--- src/rtl/food_spawner.sv ---
// Food placement engine: picks a free playfield cell using an external LFSR, falling back to a row-major scan.
// Latency: 6 cycles best case (spawn_req edge to food_valid); each extra random candidate costs 3-5 cycles, each scanned cell 3.
// Backpressure: none; spawn_req while busy is dropped, occupancy answers are expected exactly one cycle after occ_req.
module food_spawner #(
    parameter int GRID_W    = 20,
    parameter int GRID_H    = 15,
    parameter int MAX_TRIES = 64
) (
    input  logic       clk,
    input  logic       rst,
    input  logic       spawn_req,
    output logic       lfsr_step,
    input  logic [8:0] lfsr_state,
    output logic       occ_req,
    output logic [4:0] occ_x,
    output logic [3:0] occ_y,
    input  logic       occ_hit,
    output logic [4:0] food_x,
    output logic [3:0] food_y,
    output logic       food_valid,
    output logic       busy,
    output logic       spawn_fail
);

    localparam logic [5:0] W_LIM   = 6'(GRID_W);
    localparam logic [4:0] H_LIM   = 5'(GRID_H);
    localparam logic [4:0] X_LAST  = 5'(GRID_W - 1);
    localparam logic [3:0] Y_LAST  = 4'(GRID_H - 1);
    localparam logic [6:0] TRY_LIM = 7'(MAX_TRIES);

    typedef enum logic [2:0] {
        IDLE, STEP, SETTLE, CAND, PROBE, WAIT, SCAN, DONE
    } state_e;

    state_e     state_q, state_d;
    logic [6:0] tries_q, tries_d;
    logic [4:0] scan_x_q, scan_x_d;
    logic [3:0] scan_y_q, scan_y_d;
    logic [4:0] cand_x_q, cand_x_d;
    logic [3:0] cand_y_q, cand_y_d;
    logic [4:0] food_x_q, food_x_d;
    logic [3:0] food_y_q, food_y_d;
    logic       food_valid_q, food_valid_d;
    logic       spawn_fail_q, spawn_fail_d;
    logic       lfsr_step_q, occ_req_q, busy_q;

    logic       reject;
    logic       scanning;
    logic       scan_last;
    logic [6:0] tries_inc;

    // The fallback scan is entered exactly when the random budget is spent, so the tries count doubles as the mode flag.
    assign scanning  = (tries_q == TRY_LIM);
    assign scan_last = (scan_x_q == X_LAST) && (scan_y_q == Y_LAST);
    assign tries_inc = tries_q + 7'd1;

    // Next-state and datapath decisions for the placement sequence.
    always_comb begin
        state_d      = state_q;
        tries_d      = tries_q;
        scan_x_d     = scan_x_q;
        scan_y_d     = scan_y_q;
        cand_x_d     = cand_x_q;
        cand_y_d     = cand_y_q;
        food_x_d     = food_x_q;
        food_y_d     = food_y_q;
        food_valid_d = food_valid_q;
        spawn_fail_d = spawn_fail_q;
        reject       = 1'b0;

        case (state_q)
            IDLE: begin
                if (spawn_req) begin
                    state_d      = STEP;
                    food_valid_d = 1'b0;
                    spawn_fail_d = 1'b0;
                    tries_d      = '0;
                end
            end
            STEP:   state_d = SETTLE;
            SETTLE: state_d = CAND;
            CAND: begin
                cand_x_d = lfsr_state[4:0];
                cand_y_d = lfsr_state[8:5];
                if (({1'b0, lfsr_state[4:0]} < W_LIM) && ({1'b0, lfsr_state[8:5]} < H_LIM)) begin
                    state_d = PROBE;
                end else begin
                    reject = 1'b1;
                end
            end
            PROBE: state_d = WAIT;
            WAIT: begin
                if (!occ_hit) begin
                    state_d = DONE;
                end else if (scanning) begin
                    if (scan_last) begin
                        spawn_fail_d = 1'b1;
                        state_d      = IDLE;
                    end else begin
                        if (scan_x_q == X_LAST) begin
                            scan_x_d = '0;
                            scan_y_d = scan_y_q + 4'd1;
                        end else begin
                            scan_x_d = scan_x_q + 5'd1;
                        end
                        state_d = SCAN;
                    end
                end else begin
                    reject = 1'b1;
                end
            end
            SCAN: begin
                cand_x_d = scan_x_q;
                cand_y_d = scan_y_q;
                state_d  = PROBE;
            end
            DONE: begin
                food_x_d     = cand_x_q;
                food_y_d     = cand_y_q;
                food_valid_d = 1'b1;
                state_d      = IDLE;
            end
            default: state_d = IDLE;
        endcase

        if (reject) begin
            tries_d = tries_inc;
            if (tries_inc == TRY_LIM) begin
                scan_x_d = '0;
                scan_y_d = '0;
                state_d  = SCAN;
            end else begin
                state_d = STEP;
            end
        end
    end

    // State and datapath registers; strobes are decoded from the next state so they leave flops cleanly.
    always_ff @(posedge clk or negedge rst) begin
        if (!rst) begin
            state_q      <= IDLE;
            tries_q      <= '0;
            scan_x_q     <= '0;
            scan_y_q     <= '0;
            cand_x_q     <= '0;
            cand_y_q     <= '0;
            food_x_q     <= '0;
            food_y_q     <= '0;
            food_valid_q <= 1'b0;
            spawn_fail_q <= 1'b0;
            lfsr_step_q  <= 1'b0;
            occ_req_q    <= 1'b0;
            busy_q       <= 1'b0;
        end else begin
            state_q      <= state_d;
            tries_q      <= tries_d;
            scan_x_q     <= scan_x_d;
            scan_y_q     <= scan_y_d;
            cand_x_q     <= cand_x_d;
            cand_y_q     <= cand_y_d;
            food_x_q     <= food_x_d;
            food_y_q     <= food_y_d;
            food_valid_q <= food_valid_d;
            spawn_fail_q <= spawn_fail_d;
            lfsr_step_q  <= (state_d == STEP);
            occ_req_q    <= (state_d == PROBE);
            busy_q       <= (state_d != IDLE);
        end
    end

    assign lfsr_step  = lfsr_step_q;
    assign occ_req    = occ_req_q;
    assign occ_x      = cand_x_q;
    assign occ_y      = cand_y_q;
    assign food_x     = food_x_q;
    assign food_y     = food_y_q;
    assign food_valid = food_valid_q;
    assign busy       = busy_q;
    assign spawn_fail = spawn_fail_q;

endmodule
--- config.mk ---
export PLATFORM = asap7
export DESIGN_NAME = food_spawner
export DESIGN_NICKNAME = d
export VERILOG_FILES = /design/src/rtl/food_spawner.sv
export SDC_FILE = /design/constraint.sdc
export NUM_CORES = 1
export LEC_CHECK = 0
export ABC_AREA = 1
export BUFFER_PORTS_ARGS = -buffer_cell BUFx2_ASAP7_75t_R
export CORE_MARGIN = 1
export CORE_UTILIZATION = 35
export CORNER = BC
export CTS_BUF_LIST = BUFx8_ASAP7_75t_R
export DETAILED_ROUTE_END_ITERATION = 16
export PLACE_DENSITY = 0.61
export SETUP_SLACK_MARGIN = 5.0
export SLEW_MARGIN = 20
export SYNTH_ARGS = -nofsm -noshare
export SYNTH_HDL_FRONTEND = slang
export SYNTH_SLANG_ARGS = --single-unit
--- constraint.sdc ---
# times in ps, capacitances in fF
create_clock -name clk -period 320 [get_ports clk]
set_input_delay 64 -clock clk [delete_from_list [all_inputs] [get_ports clk]]
set_output_delay 64 -clock clk [all_outputs]
set_load 5 [all_outputs]
Word level (Yosys, flattened, before mapping) --
Index checks and enable logic that the tools add are counted.
Operators by class: add/sub/neg operators 3, order comparisons 2, equal/unequal tests 17, multiplexer cells 37, reduce and logical (&&, ||, !) cells 12
Operators by type and width (number):
- $mux 5 | 7
- $mux 4 | 7
- $pmux 3 s8 | 1
- $mux 3 | 7
- $mux 7 | 3
- $eq 3x3->1 const B | 5
- $eq 7x7->1 const B | 2
- $pmux 5 s2 | 1
- $reduce_bool 2->1 | 5
- $ne 2x2->1 const B | 4
- $pmux 4 s2 | 1
- $add 7x1->7 const B | 1
- $mux 1 | 7
- $eq 3x1->1 const B | 2
- $eq 3x2->1 const B | 2
- $pmux 1 s2 | 3
- $add 5x1->5 const B | 1
- $eq 5x5->1 const B | 1
- $lt 5x5->1 const B | 1
- $reduce_and 5->1 | 1
- $add 4x1->4 const B | 1
- $eq 4x4->1 const B | 1
- $lt 4x4->1 const B | 1
- $reduce_and 2->1 | 2
- 3 further kinds | 4
Storage, ports and cells: register bits 42, input bits 13, word-level logic and storage cells 84

Logic depth before layout (Yosys ltp) --
Gate-level depths: netlist of run 1.
depth in word-level cells 8, depth in mapped cells 10, depth with buffers taken out 10

Least setup slack after synthesis of run 1 --
Ideal clock, no wire load.
kind register to register, start register tries_q[1], end register lfsr_step_q (netlist: lfsr_step), library setup time 14.8 ps, arrival time 187.1 ps, slack 118.1 ps, cell stages (with the launch flop) 9, path buffers 0, clock period less this slack 201.9 ps, cell sequence DFFASRHQNx1 > NOR3x2 > NAND3x2 > NOR2x1 > NAND2x1 > NAND2x1 > NAND2x2 > NAND2x2 > NOR2x2
On the way: longest elaborated chain between the ends 6, elaborated cells between the ends (all ways) 12, those cells by class add/sub (1); eq/ne (3); mux (8)
RTL lines:
- from (decl) | RTL line 36 | logic [6:0] tries_q, tries_d;
- from (signal assigned) | RTL line 156 | tries_q <= tries_d;
- parallel branches: the longest is 4 deep, another holds $add 7x1->7
- $mux 3 * | RTL line 126 | if (reject) begin
- $eq 3x1->1 * | RTL line 165 | lfsr_step_q <= (state_d == STEP);
- to (signal assigned) | RTL line 165
- to (decl) | RTL line 45 | logic lfsr_step_q, occ_req_q, busy_q;
Mark *: on every way between the ends. A chain may end at the register's enable or synchronous reset.

Worst setup path after layout of run 1 --
start register state_q[2], end register busy_q (netlist: busy)
On the way: longest elaborated chain between the ends 5, elaborated cells between the ends (all ways) 16, those cells by class eq/ne (7); mux (7); reduce/logical (2)
RTL lines:
- from (decl) | RTL line 35 | state_e state_q, state_d;
- from (signal assigned) | RTL line 155 | state_q <= state_d;
- $mux 3 | RTL line 95 | end else if (scanning) begin
- $mux 3 | RTL line 93 | if (!occ_hit) begin
- $pmux 3 s8 | RTL line 71 | case (state_q)
- $mux 3 * | RTL line 126
- $reduce_bool 3->1 * | RTL line 167 | busy_q <= (state_d != IDLE);
- to (signal assigned) | RTL line 167
- to (decl) | RTL line 45
Mark *: on every way between the ends. The rest lies on a longest branch, timed or not.

==> out/qor.yml, run 1 <==
power_and_ir_drop:
  power_density_nw_per_um2: 23490
  power.leakage_nw: 22.94
  max-vdd-ir-drop_uv: 8378
flow_run:
  maxCapViolCount: 0
synth:
  synth_most_common_cell: "INVx1"
  yosysTopAreaCellShare_pct: 39.07
  ys_ff_latch: 42
  ys_types: 32
  netlist_instances: 294
  synth-compound-area-share_pct: 18.46
  ys_warn_count: 1
  synth_top_flop_cell: "DFFASRHQNx1"
  syn_area_um2: 40.75
  syn_area_per_cell_um2: 0.1386
  synth_comb_area_leader: "simple AND/OR/NAND/NOR gates"
  synthSimpleGateAreaFrac_pct: 29.73
  synth.largest_area_cell: "DFFASRHQNx1"
  synth_area_leaders: "DFFASRHQNx1, AO21x1, NOR2x1"
  synthTopCellsByCount: "INVx1, DFFASRHQNx1, AO21x1"
  synth_fa_ha_area_share_pct: 0
  synthXorXnorAreaFrac_pct: 2.361
  ys_seq_area_share_pct: 39.07
  synth_async_sr_flop_share_pct: 100.0
die:
  fp.dieH_um: 12.79
  ioPinCount: 36
  start_util_pct: 36.01
  die_x_um: 12.79
  core_um2: 113.2
  row_count: 39
  dieArea_um2: 163.6
cts:
  clk_latency_ps: 37
  h-tree-depth: 2
  cts_resized: 0
  cts_buffers: 5
  postCtsSetupBuffers: 0
  cts_sinks: 42
  cts_hold_buffers: 0
  cts-root-buf: "BUFx8"
  cts_tree: "built"
  clockBufferDepth: 2
  clk_pin_slew_ps: 12
sta:
  final.setup.tns_ps: 0
  drv_slew: 0
  fin_skew_ps: 2.332
  fin_hold_ws_ps: 41.22
  slew_headroom_pct: 57.13
  setup_viol: 0
  rsz0062_at_grt: "no"
  fin_crit_ps: 251.5
  tightest_slew_ps: 137.2
  period_share_pct: 78.58
  hold_violations: 0
  fmax_ghz: 3.977
min_path:
  holdCritPathClass: "flop to flop"
critical_path:
  cp-start-kind: "flop"
  path_class: "flop to flop"
  critPathMaxFanout: 11
  worst_ep_arrival_time_ps: 275
  worstPathRequired_ps: 344
  endpoint_kind: "flop"
global_routing:
  grt_use_m2_pct: 12.04
  overflow: 0
  grt_pass1_wl_um: 1093
  grt_pass1_vias: 2338
  busiest_layer: "M2"
  grt_max_degree: 43
  m4_usage_pct: 1.652
  gr-usage-all-layers_pct: 5.091
  grt.m3_usage_pct: 10.07
drt:
  routed_wirelength_um: 654
  vias: 2485
  detail-route-antenna-nets: 0
  routed_via_density: 5.572
  drtIter0Drc: 38
  drc: 0
  dr.pass1.iters: 3
  wl_per_cell_um: 1.466
final_layout:
  final_nets: 380
  drive_gt1_share_pct: 25.27
  syn_to_final_growth_pct: 15.64
  fillers: 588
  final_core_util_pct: 41.64
  antenna_cells: 0
placed_design:
  place_congestion: 0.5123
  port_buffers: 35
  dpl.hpwl_um: 536.4
status:
  status: "complete, no violations"
-- registers in the layout, indices dropped and copies added, names as in the netlist --
signal	count
busy	1
spawn_fail	1
food_x	5
food_y	4
lfsr_step	1
occ_req	1
scan_y_q	4
scan_x_q	5
occ_x	5
occ_y	4
food_valid	1
state_q	3
tries_q	7
-- per-stage QoR --
step                 power, W  instances  worst slack [ps]  cell area [µm²]
finish               0.001107        446             68.54            47.12
global route         0.001150        446             57.52            47.12
floorplan           0.0009065        335             118.1            42.54
CTS                  0.001117        446             68.82            47.12
global placement    0.0009631        438             69.85            46.00
detailed placement  0.0009666        438             65.91            46.00
-- worst max-delay path, cell delays in order (launching register included) --
cell	delay (ps)
DFFASRHQNx1	73
INVx5	18
NOR3x2	14
OAI21x1	19
OAI21x1	39
NAND2x1	35
OAI21x1	21
NAND3x1	13
-- power by group --
part           internal, W  switching (W)
clock            0.0000766      0.0000732
sequential        0.000273      0.0000696
combinational     0.000252       0.000363
-- placed cells by master, fill, tap and decap left out, types with 9 or more instances in the layout --
cell type,count
INVx1,51
DFFASRHQNx1,42
TIEHIx1,42
BUFx2,35
AO21x1,34
NOR2x1,27
NAND2x1,25
NAND3x1,12
OAI21x1,12
AOI21x1,10
OA21x2,10
NAND2x2,9
NOR2x2,9
-- cell type report --
class	instances	area [µm²]	area share [%]
multi-input combinational	183	20.60	43.72
sequential	42	15.92	33.79
inverter	58	2.814	5.972
timing repair buffer	35	2.552	5.415
tap	78	2.274	4.827
tie	42	1.837	3.899
clock buffer	5	0.8748	1.856
clock inverter	3	0.2479	0.5260
-- cells by family (layout without fill, tap and decap cells) --
family	count (synthesis)	count (layout)
xor+xnor	6	6
other cells	1	42
compound gates	73	73
buf+inv	68	101
flops	42	42
simple gates	104	104
-- routing by layer --
layer	part of all wire (%)	wire (µm)
M2	42	276
M3	49	321
M4	6.4	42
M5	1.8	12
M6	0	0
M7	0	0
-- path summary, 6_finish.rpt --
path                                        startpoint                      to  slack (ps)  cells after the start
worst max-delay path              state_q[2]$_DFF_PN0_          busy$_DFF_PN0_          69                      7
worst min-delay path            spawn_fail$_DFFE_PN0P_  spawn_fail$_DFFE_PN0P_          41                      1
worst max register to register    state_q[2]$_DFF_PN0_          busy$_DFF_PN0_          69                      7
worst min register to register  spawn_fail$_DFFE_PN0P_  spawn_fail$_DFFE_PN0P_          41                      1
max in group asynchronous                          rst   scan_y_q[3]$_DFF_PN0_         244                      1
min in group asynchronous                          rst    occ_y[3]$_DFFE_PN0P_          53                      1
Power figures use the tool's default switching activity.
==> run 2, diff against run 1 <==
--- a/config.mk
+++ b/config.mk
@@ -12,7 +12,7 @@
 export CORNER = BC
 export CTS_BUF_LIST = BUFx8_ASAP7_75t_R
 export DETAILED_ROUTE_END_ITERATION = 16
-export PLACE_DENSITY = 0.61
+export PLACE_DENSITY = 0.63
 export SETUP_SLACK_MARGIN = 5.0
 export SLEW_MARGIN = 20
 export SYNTH_ARGS = -nofsm -noshare
==> constraint.sdc (replaced) <==
# times in ps, capacitances in fF
create_clock -name clk -period 220 [get_ports clk]
set_input_delay 44 -clock clk [delete_from_list [all_inputs] [get_ports clk]]
set_output_delay 44 -clock clk [all_outputs]
set_load 5 [all_outputs]
==> run 2 against run 1 <==
Against the previous run:
- hold slack worse by 11 ps
- sequential share of layout area is 0.78 points lower
- register-to-register slack worse by 58 ps
- setup slack worse by 58 ps
- total power is 48% higher
- via count is 2.9% higher
- design area is 2.4% higher
- largest power group unchanged
- maximum frequency is 20% higher
- combinational power is 59% higher
- cell count is 2.7% higher
- wire length is 2.3% higher
- global-route usage is 0.16 points higher
==> out/qor.yml, run 2 (same netlist as run 1, synthesis figures left out) <==
status:
  status: "complete, no violations"
final_layout:
  mostFrequentLayoutCells: "INVx1, DFFASRHQNx1, TIEHIx1"
  drive_gt1_share_pct: 27.63  # +2.4 points
  syn_to_final_growth_pct: 18.35
  multi_input_area_um2: 20.60  # unchanged
  seqCellArea_um2: 15.92  # unchanged
  top_register: "tries_q"
  final_core_util_pct: 42.62  # +0.98 points
  stdcell_count: 458  # +2.7%
  final_nets: 392  # +3.2%
  antenna_cells: 0  # unchanged
  largest_register_ffs: 7  # unchanged
  final_common_cell: "INVx1"
  design_area_um2: 48.23  # +2.4%
  fillers: 572  # -2.7%
sta:
  fin_hold_ws_ps: 29.98  # -11.24 ps
  fin_skew_ps: 2.801  # +0.4684 ps
  fmax_ghz: 4.785  # +20%
  setup_viol: 0  # unchanged
  slew_headroom_pct: 54.63  # -2.5 points
  period_share_pct: 94.99  # +16 points
  hold_violations: 0  # unchanged
  rsz0062_at_grt: "no"
  fin_crit_ps: 209.0  # -42.49 ps
  final.setup.tns_ps: 0  # unchanged
  drv_slew: 0  # unchanged
  tightest_slew_ps: 145.2  # +7.992 ps
cts:
  cts-root-buf: "BUFx8"
  clockBufferDepth: 2  # unchanged
  clk_pin_slew_ps: 15  # +2 ps
  h-tree-depth: 2  # unchanged
  cts_sinks: 42  # unchanged
  cts_tree: "built"
  cts_hold_buffers: 0  # unchanged
  clk_latency_ps: 38  # about the same
  cts_buffers: 5  # unchanged
  cts_resized: 0  # unchanged
drt:
  routed_via_density: 5.581  # +0.16%
  drt-m2-wl_um: 280  # +1.4%
  detail-route-antenna-nets: 0  # unchanged
  drc: 0  # unchanged
  wl_m4_um: 40  # -4.8%
  wl_per_cell_um: 1.461  # -0.39%
  routed-wl-m3_um: 329  # +2.5%
  routed_wirelength_um: 669  # +2.3%
  highest_layer: "M5"
  drtIter0Drc: 56  # +47%
  dr.pass1.iters: 4  # +1
  vias: 2556  # +2.9%
critical_path:
  critical_path.startpoint: "scan_x_q[3]$_DFF_PN0_"
  cp-start-kind: "flop"
  path_cells: "INVx2, NOR2x1, INVx1, NOR2x1, NAND2x1, AOI21x1, NAND2x1, NAND2x2, NAND3x1"
  critPathMaxFanout: 4  # -7
  slowest_stage: "DFFASRHQNx1"
  reg2reg_slack_ps: 11  # -58 ps
  slowest_delay_ps: 53  # -20 ps
  cp_top_family: "simple AND/OR/NAND/NOR gates"
  worst_ep_arrival_time_ps: 232  # -43 ps
  endpoint_kind: "flop"
  path_class: "flop to flop"
  worstPathRequired_ps: 243  # -101 ps
  cp_num_buf_inv: 2  # +1
  r2r_start: "scan_x_q[3]$_DFF_PN0_"
power_and_ir_drop:
  power_density_nw_per_um2: 34030  # +45%
  power.leakage_nw: 24.29  # +5.9%
  max-vdd-ir-drop_uv: 12560  # +50%
placed_design:
  place_area_um2: 46.87  # +1.9%
  port_buffers: 35  # unchanged
  dp.cells: 448  # +2.3%
  dpl.hpwl_um: 537.9  # +0.28%
  place_congestion: 0.5554  # +8.4%
global_routing:
  grt_pass1_wl_um: 1134  # +3.8%
  overflow: 0  # unchanged
  grt_max_degree: 43  # unchanged
  gr-usage-all-layers_pct: 5.248  # +0.16 points
  grt_pass1_vias: 2517  # +7.7%
die:
  row_count: 39  # unchanged
  start_util_pct: 36.01  # unchanged
  core_um2: 113.2  # unchanged
  fp.dieH_um: 12.79  # unchanged
  die_x_um: 12.79  # unchanged
  ioPinCount: 36  # unchanged
  dieArea_um2: 163.6  # unchanged
min_path:
  holdCritPathClass: "primary input to asynchronous set/reset pin"
flow_run:
  maxCapViolCount: 0  # unchanged
-- run 2: cell types whose count changed in the layout (fill, tap and decap cells not counted), sizes merged --
cell	change
BUF	+12
-- run 2: worst register-to-register path: cells and delay by family, from the launching register on --
kind            cells  stage delay [ps]
compound gates      1               14
flops               1               53
simple gates        6              103
buf+inv             2               23
-- run 2: per-layer routing --
metal / vias to the layer above / track usage, %
M2: 1409 / 11.89
M5: 0 / 1.580
M7: - / 0
M3: 78 / 10.63
M6: 0 / 0
M4: 19 / 1.555
M1: 1050 / -
-- run 2: worst paths after layout --
kind                                               end  depth (start not counted)
worst min register to register  spawn_fail$_DFFE_PN0P_                          1
min in group clk                  occ_x[1]$_DFFE_PN0P_                          3
worst min-delay path             food_x[3]$_DFFE_PN0P_                          1
worst max-delay path                    busy$_DFF_PN0_                          9
max in group asynchronous       tries_q[5]$_DFFE_PN0P_                          1
worst max register to register          busy$_DFF_PN0_                          9
-- run 2: final cells by class --
type                            instances  share of cell area (%)
Clock buffer                            5                   1.814
Sequential cell                        42                   33.01
Multi-Input combinational cell        183                   42.71
Tap cell                               78                   4.716
Clock inverter                          3                  0.5139
Tie cell                               42                   3.809
Inverter                               58                   5.834
Timing Repair Buffer                   47                   7.588
-- run 2: repair_timing --
item | 4_1_cts | 5_1_grt
setup buffers | 1 | 1
hold endpoints to repair | 0 | 0
setup endpoints to repair | 1 | 2
cloned | 0 | 0
-- run 2: power breakdown --
group          internal, W  switching (W)  leakage [nW]
clock             0.000111       0.000109         0.940
combinational     0.000390       0.000588          18.5
sequential        0.000397      0.0000454          4.82
-- run 2: metrics by stage --
step | setup WS (ps) | power (W)
global route | 6.202 | 0.001707
global placement | 12.79 | 0.001423
finish | 11.03 | 0.001641
CTS | 10.15 | 0.001656
floorplan | 18.14 | 0.001318
detailed placement | 8.291 | 0.001430
==> run 3, diff against run 2 <==
--- a/config.mk
+++ b/config.mk
@@ -7,12 +7,14 @@
 export LEC_CHECK = 0
 export ABC_AREA = 1
 export BUFFER_PORTS_ARGS = -buffer_cell BUFx2_ASAP7_75t_R
+export CELL_PAD_IN_SITES_DETAIL_PLACEMENT = 1
+export CELL_PAD_IN_SITES_GLOBAL_PLACEMENT = 1
 export CORE_MARGIN = 1
 export CORE_UTILIZATION = 35
 export CORNER = BC
 export CTS_BUF_LIST = BUFx8_ASAP7_75t_R
 export DETAILED_ROUTE_END_ITERATION = 16
-export PLACE_DENSITY = 0.63
+export PLACE_DENSITY = 0.73
 export SETUP_SLACK_MARGIN = 5.0
 export SLEW_MARGIN = 20
 export SYNTH_ARGS = -nofsm -noshare
==> run 3 against run 2 <==
Against the previous run:
- clock-buffer cell count stayed put
- setup slack worse by 0.83 ps
- non-clock buffer count is 7 higher
- design area is 1.7% higher
- first-iteration DRC count is 39% lower
- die area stayed put
- cell count is 1.5% higher
- global-route usage is 0.56 points higher
- clock power hardly changed
- clock skew is 0.34 ps lower
- via count is 3.5% higher
- total power is 2.8% higher
- critical endpoint is now scan_y_q[1]$_DFF_PN0_
- highest routed layer unchanged
==> out/qor.yml, run 3 (same netlist as run 1, synthesis figures left out) <==
sta:
  fin_skew_ps: 2.465  # -0.3353 ps
  period_share_pct: 95.36  # +0.38 points
  fin_hold_ws_ps: 28.79  # -1.191 ps
  hold_violations: 0  # unchanged
  rsz0062_at_grt: "yes"
  tightest_slew_ps: 144.4  # -0.8149 ps
  setup_viol: 0  # unchanged
  fmax_ghz: 4.766  # -0.40%
  fin_crit_ps: 209.8  # +0.8322 ps
  drv_slew: 0  # unchanged
  final.setup.tns_ps: 0  # unchanged
  slew_headroom_pct: 54.89  # +0.25 points
cts:
  cts_buffers: 5  # unchanged
  cts_tree: "built"
  cts_sinks: 42  # unchanged
  clockBufferDepth: 2  # unchanged
  cts_hold_buffers: 0  # unchanged
  clk_pin_slew_ps: 14  # about the same
  h-tree-depth: 2  # unchanged
  cts-root-buf: "BUFx8"
  clk_latency_ps: 38  # about the same
critical_path:
  r2r_start: "tries_q[6]$_DFFE_PN0P_"
  worstPathRequired_ps: 244  # about the same
  worstReg2RegEnd: "scan_y_q[1]$_DFF_PN0_"
  cp_top_family: "simple AND/OR/NAND/NOR gates"
  path_class: "flop to flop"
  reg2reg_slack_ps: 10  # about the same
  worst_ep_arrival_time_ps: 233  # +2 ps
  slowest_delay_ps: 52  # -2 ps
  critPathMaxFanout: 6  # +2
  cp-start-kind: "flop"
  cp_num_buf_inv: 1  # -1
  slowest_stage: "DFFASRHQNx1"
  endpoint_kind: "flop"
  ff2ff_path_depth: 9  # unchanged
  path_cells: "INVx3, NAND2x1, NOR2x2, NAND2x2, NOR2x2, NAND2x2, NOR2x2, NAND2x2, AND3x2"
final_layout:
  top_register: "tries_q"
  largest_register_ffs: 7  # unchanged
  design_area_um2: 49.03  # +1.7%
  final_nets: 399  # +1.8%
  drive_gt1_share_pct: 29.20  # +1.6 points
  final_common_cell: "INVx1"
  mostFrequentLayoutCells: "INVx1, DFFASRHQNx1, TIEHIx1"
  antenna_cells: 0  # unchanged
  stdcell_count: 465  # +1.5%
  syn_to_final_growth_pct: 20.32
placed_design:
  port_buffers: 35  # unchanged
  place_area_um2: 46.87  # unchanged
  dp.cells: 448  # unchanged
  dpl.hpwl_um: 614.5  # +14%
  place_congestion: 0.5597  # +0.77%
die:
  start_util_pct: 36.01  # unchanged
  dieArea_um2: 163.6  # unchanged
  ioPinCount: 36  # unchanged
  row_count: 39  # unchanged
  core_um2: 113.2  # unchanged
  die_x_um: 12.79  # unchanged
  fp.dieH_um: 12.79  # unchanged
drt:
  drtIter0Drc: 34  # -39%
  routed_via_density: 5.690  # +2.0%
  vias: 2646  # +3.5%
  routed_wirelength_um: 753  # +13%
  detail-route-antenna-nets: 0  # unchanged
  wl_per_cell_um: 1.619  # +11%
  drc: 0  # unchanged
  dr.pass1.iters: 3  # -1
status:
  status: "complete, no violations"
min_path:
  min_from: "lfsr_state[0]"
  hold_depth: 3
  hold-path-endpoint: "occ_x[0]$_DFFE_PN0P_"
  holdCritPathClass: "primary input to flop"
global_routing:
  grt_pass1_wl_um: 1237  # +9.1%
  grt_max_degree: 43  # unchanged
  grt_use_m2_pct: 12.99  # +1.1 points
  overflow: 0  # unchanged
  busiest_layer: "M2"
  grt.m3_usage_pct: 12.21  # +1.6 points
  m4_usage_pct: 1.530  # -0.024 points
  gr-usage-all-layers_pct: 5.806  # +0.56 points
  grt_pass1_vias: 2656  # +5.5%
power_and_ir_drop:
  power.leakage_nw: 25.21  # +3.8%
  power_density_nw_per_um2: 34410  # +1.1%
  max-vdd-ir-drop_uv: 13100  # +4.3%
  power_w: 0.001687  # +2.8%
flow_run:
  maxCapViolCount: 0  # unchanged
run 3: cell count changes in the layout (fill, tap and decap cells not counted):
cell | before | now
INVx1 | 51 | 50
BUFx3 | 11 | 15
INVx2 | 2 | 3
BUFx6f | 1 | 4
run 3: cell type report:
| cell class | count | area [µm²] |
|---|---|---|
| well taps | 78 | 2.274 |
| inverters | 58 | 2.829 |
| flip-flops and latches | 42 | 15.92 |
| tie cells | 42 | 1.837 |
| repair buffers | 54 | 4.447 |
| fillers | 734 | 64.12 |
| clock buffers | 5 | 0.8748 |
| multi-input cells | 183 | 20.60 |
| clock inverters | 3 | 0.2479 |
run 3: worst max-delay path by stage:
stage | from | end | slack, ps | cells past startpoint
final | tries_q[6]$_DFFE_PN0P_ | scan_y_q[1]$_DFF_PN0_ | 10 | 9
after detailed placement | state_q[0]$_DFF_PN0_ | scan_y_q[1]$_DFF_PN0_ | 5 | 7
after floorplan | tries_q[1]$_DFFE_PN0P_ | lfsr_step$_DFF_PN0_ | 18 | 8
after global placement | state_q[0]$_DFF_PN0_ | scan_y_q[1]$_DFF_PN0_ | 9 | 7
after global routing | tries_q[6]$_DFFE_PN0P_ | scan_y_q[1]$_DFF_PN0_ | 4 | 9
after CTS | state_q[2]$_DFF_PN0_ | scan_y_q[1]$_DFF_PN0_ | 6 | 7
run 3: metal layers:
metal | vias to the layer above | wire length [µm]
M1 | 1064 | -
M5 | 0 | 19
M7 | - | 0
M4 | 19 | 37
M6 | 0 | 0
M2 | 1480 | 311
M3 | 83 | 384
run 3: timing repair:
action / CTS / global route
setup buffers: 2 / 7
gates resized for setup: 0 / 1
endpoints found under the setup margin: 2 / 13
gates cloned: 0 / 0
pin swaps: 0 / 3
run 3: worst min-delay path, stage by stage:
cell and delay [ps]:
BUFx2 10, AO21x1 14, OA21x2 11
run 3: per-stage QoR:
stage | utilization (%) | worst slack (ps)
after floorplan | - | 18.14
after global placement | 41.43 | 8.889
after detailed placement | 41.43 | 4.564
after CTS | 42.67 | 5.666
after global routing | 43.33 | 3.625
final | 43.33 | 10.20
run 3: power breakdown:
part | leakage, nW | switching [W] | internal [W]
clock network | 0.940 | 0.000110 | 0.000112
registers | 4.82 | 0.0000491 | 0.000396
logic | 19.5 | 0.000601 | 0.000419
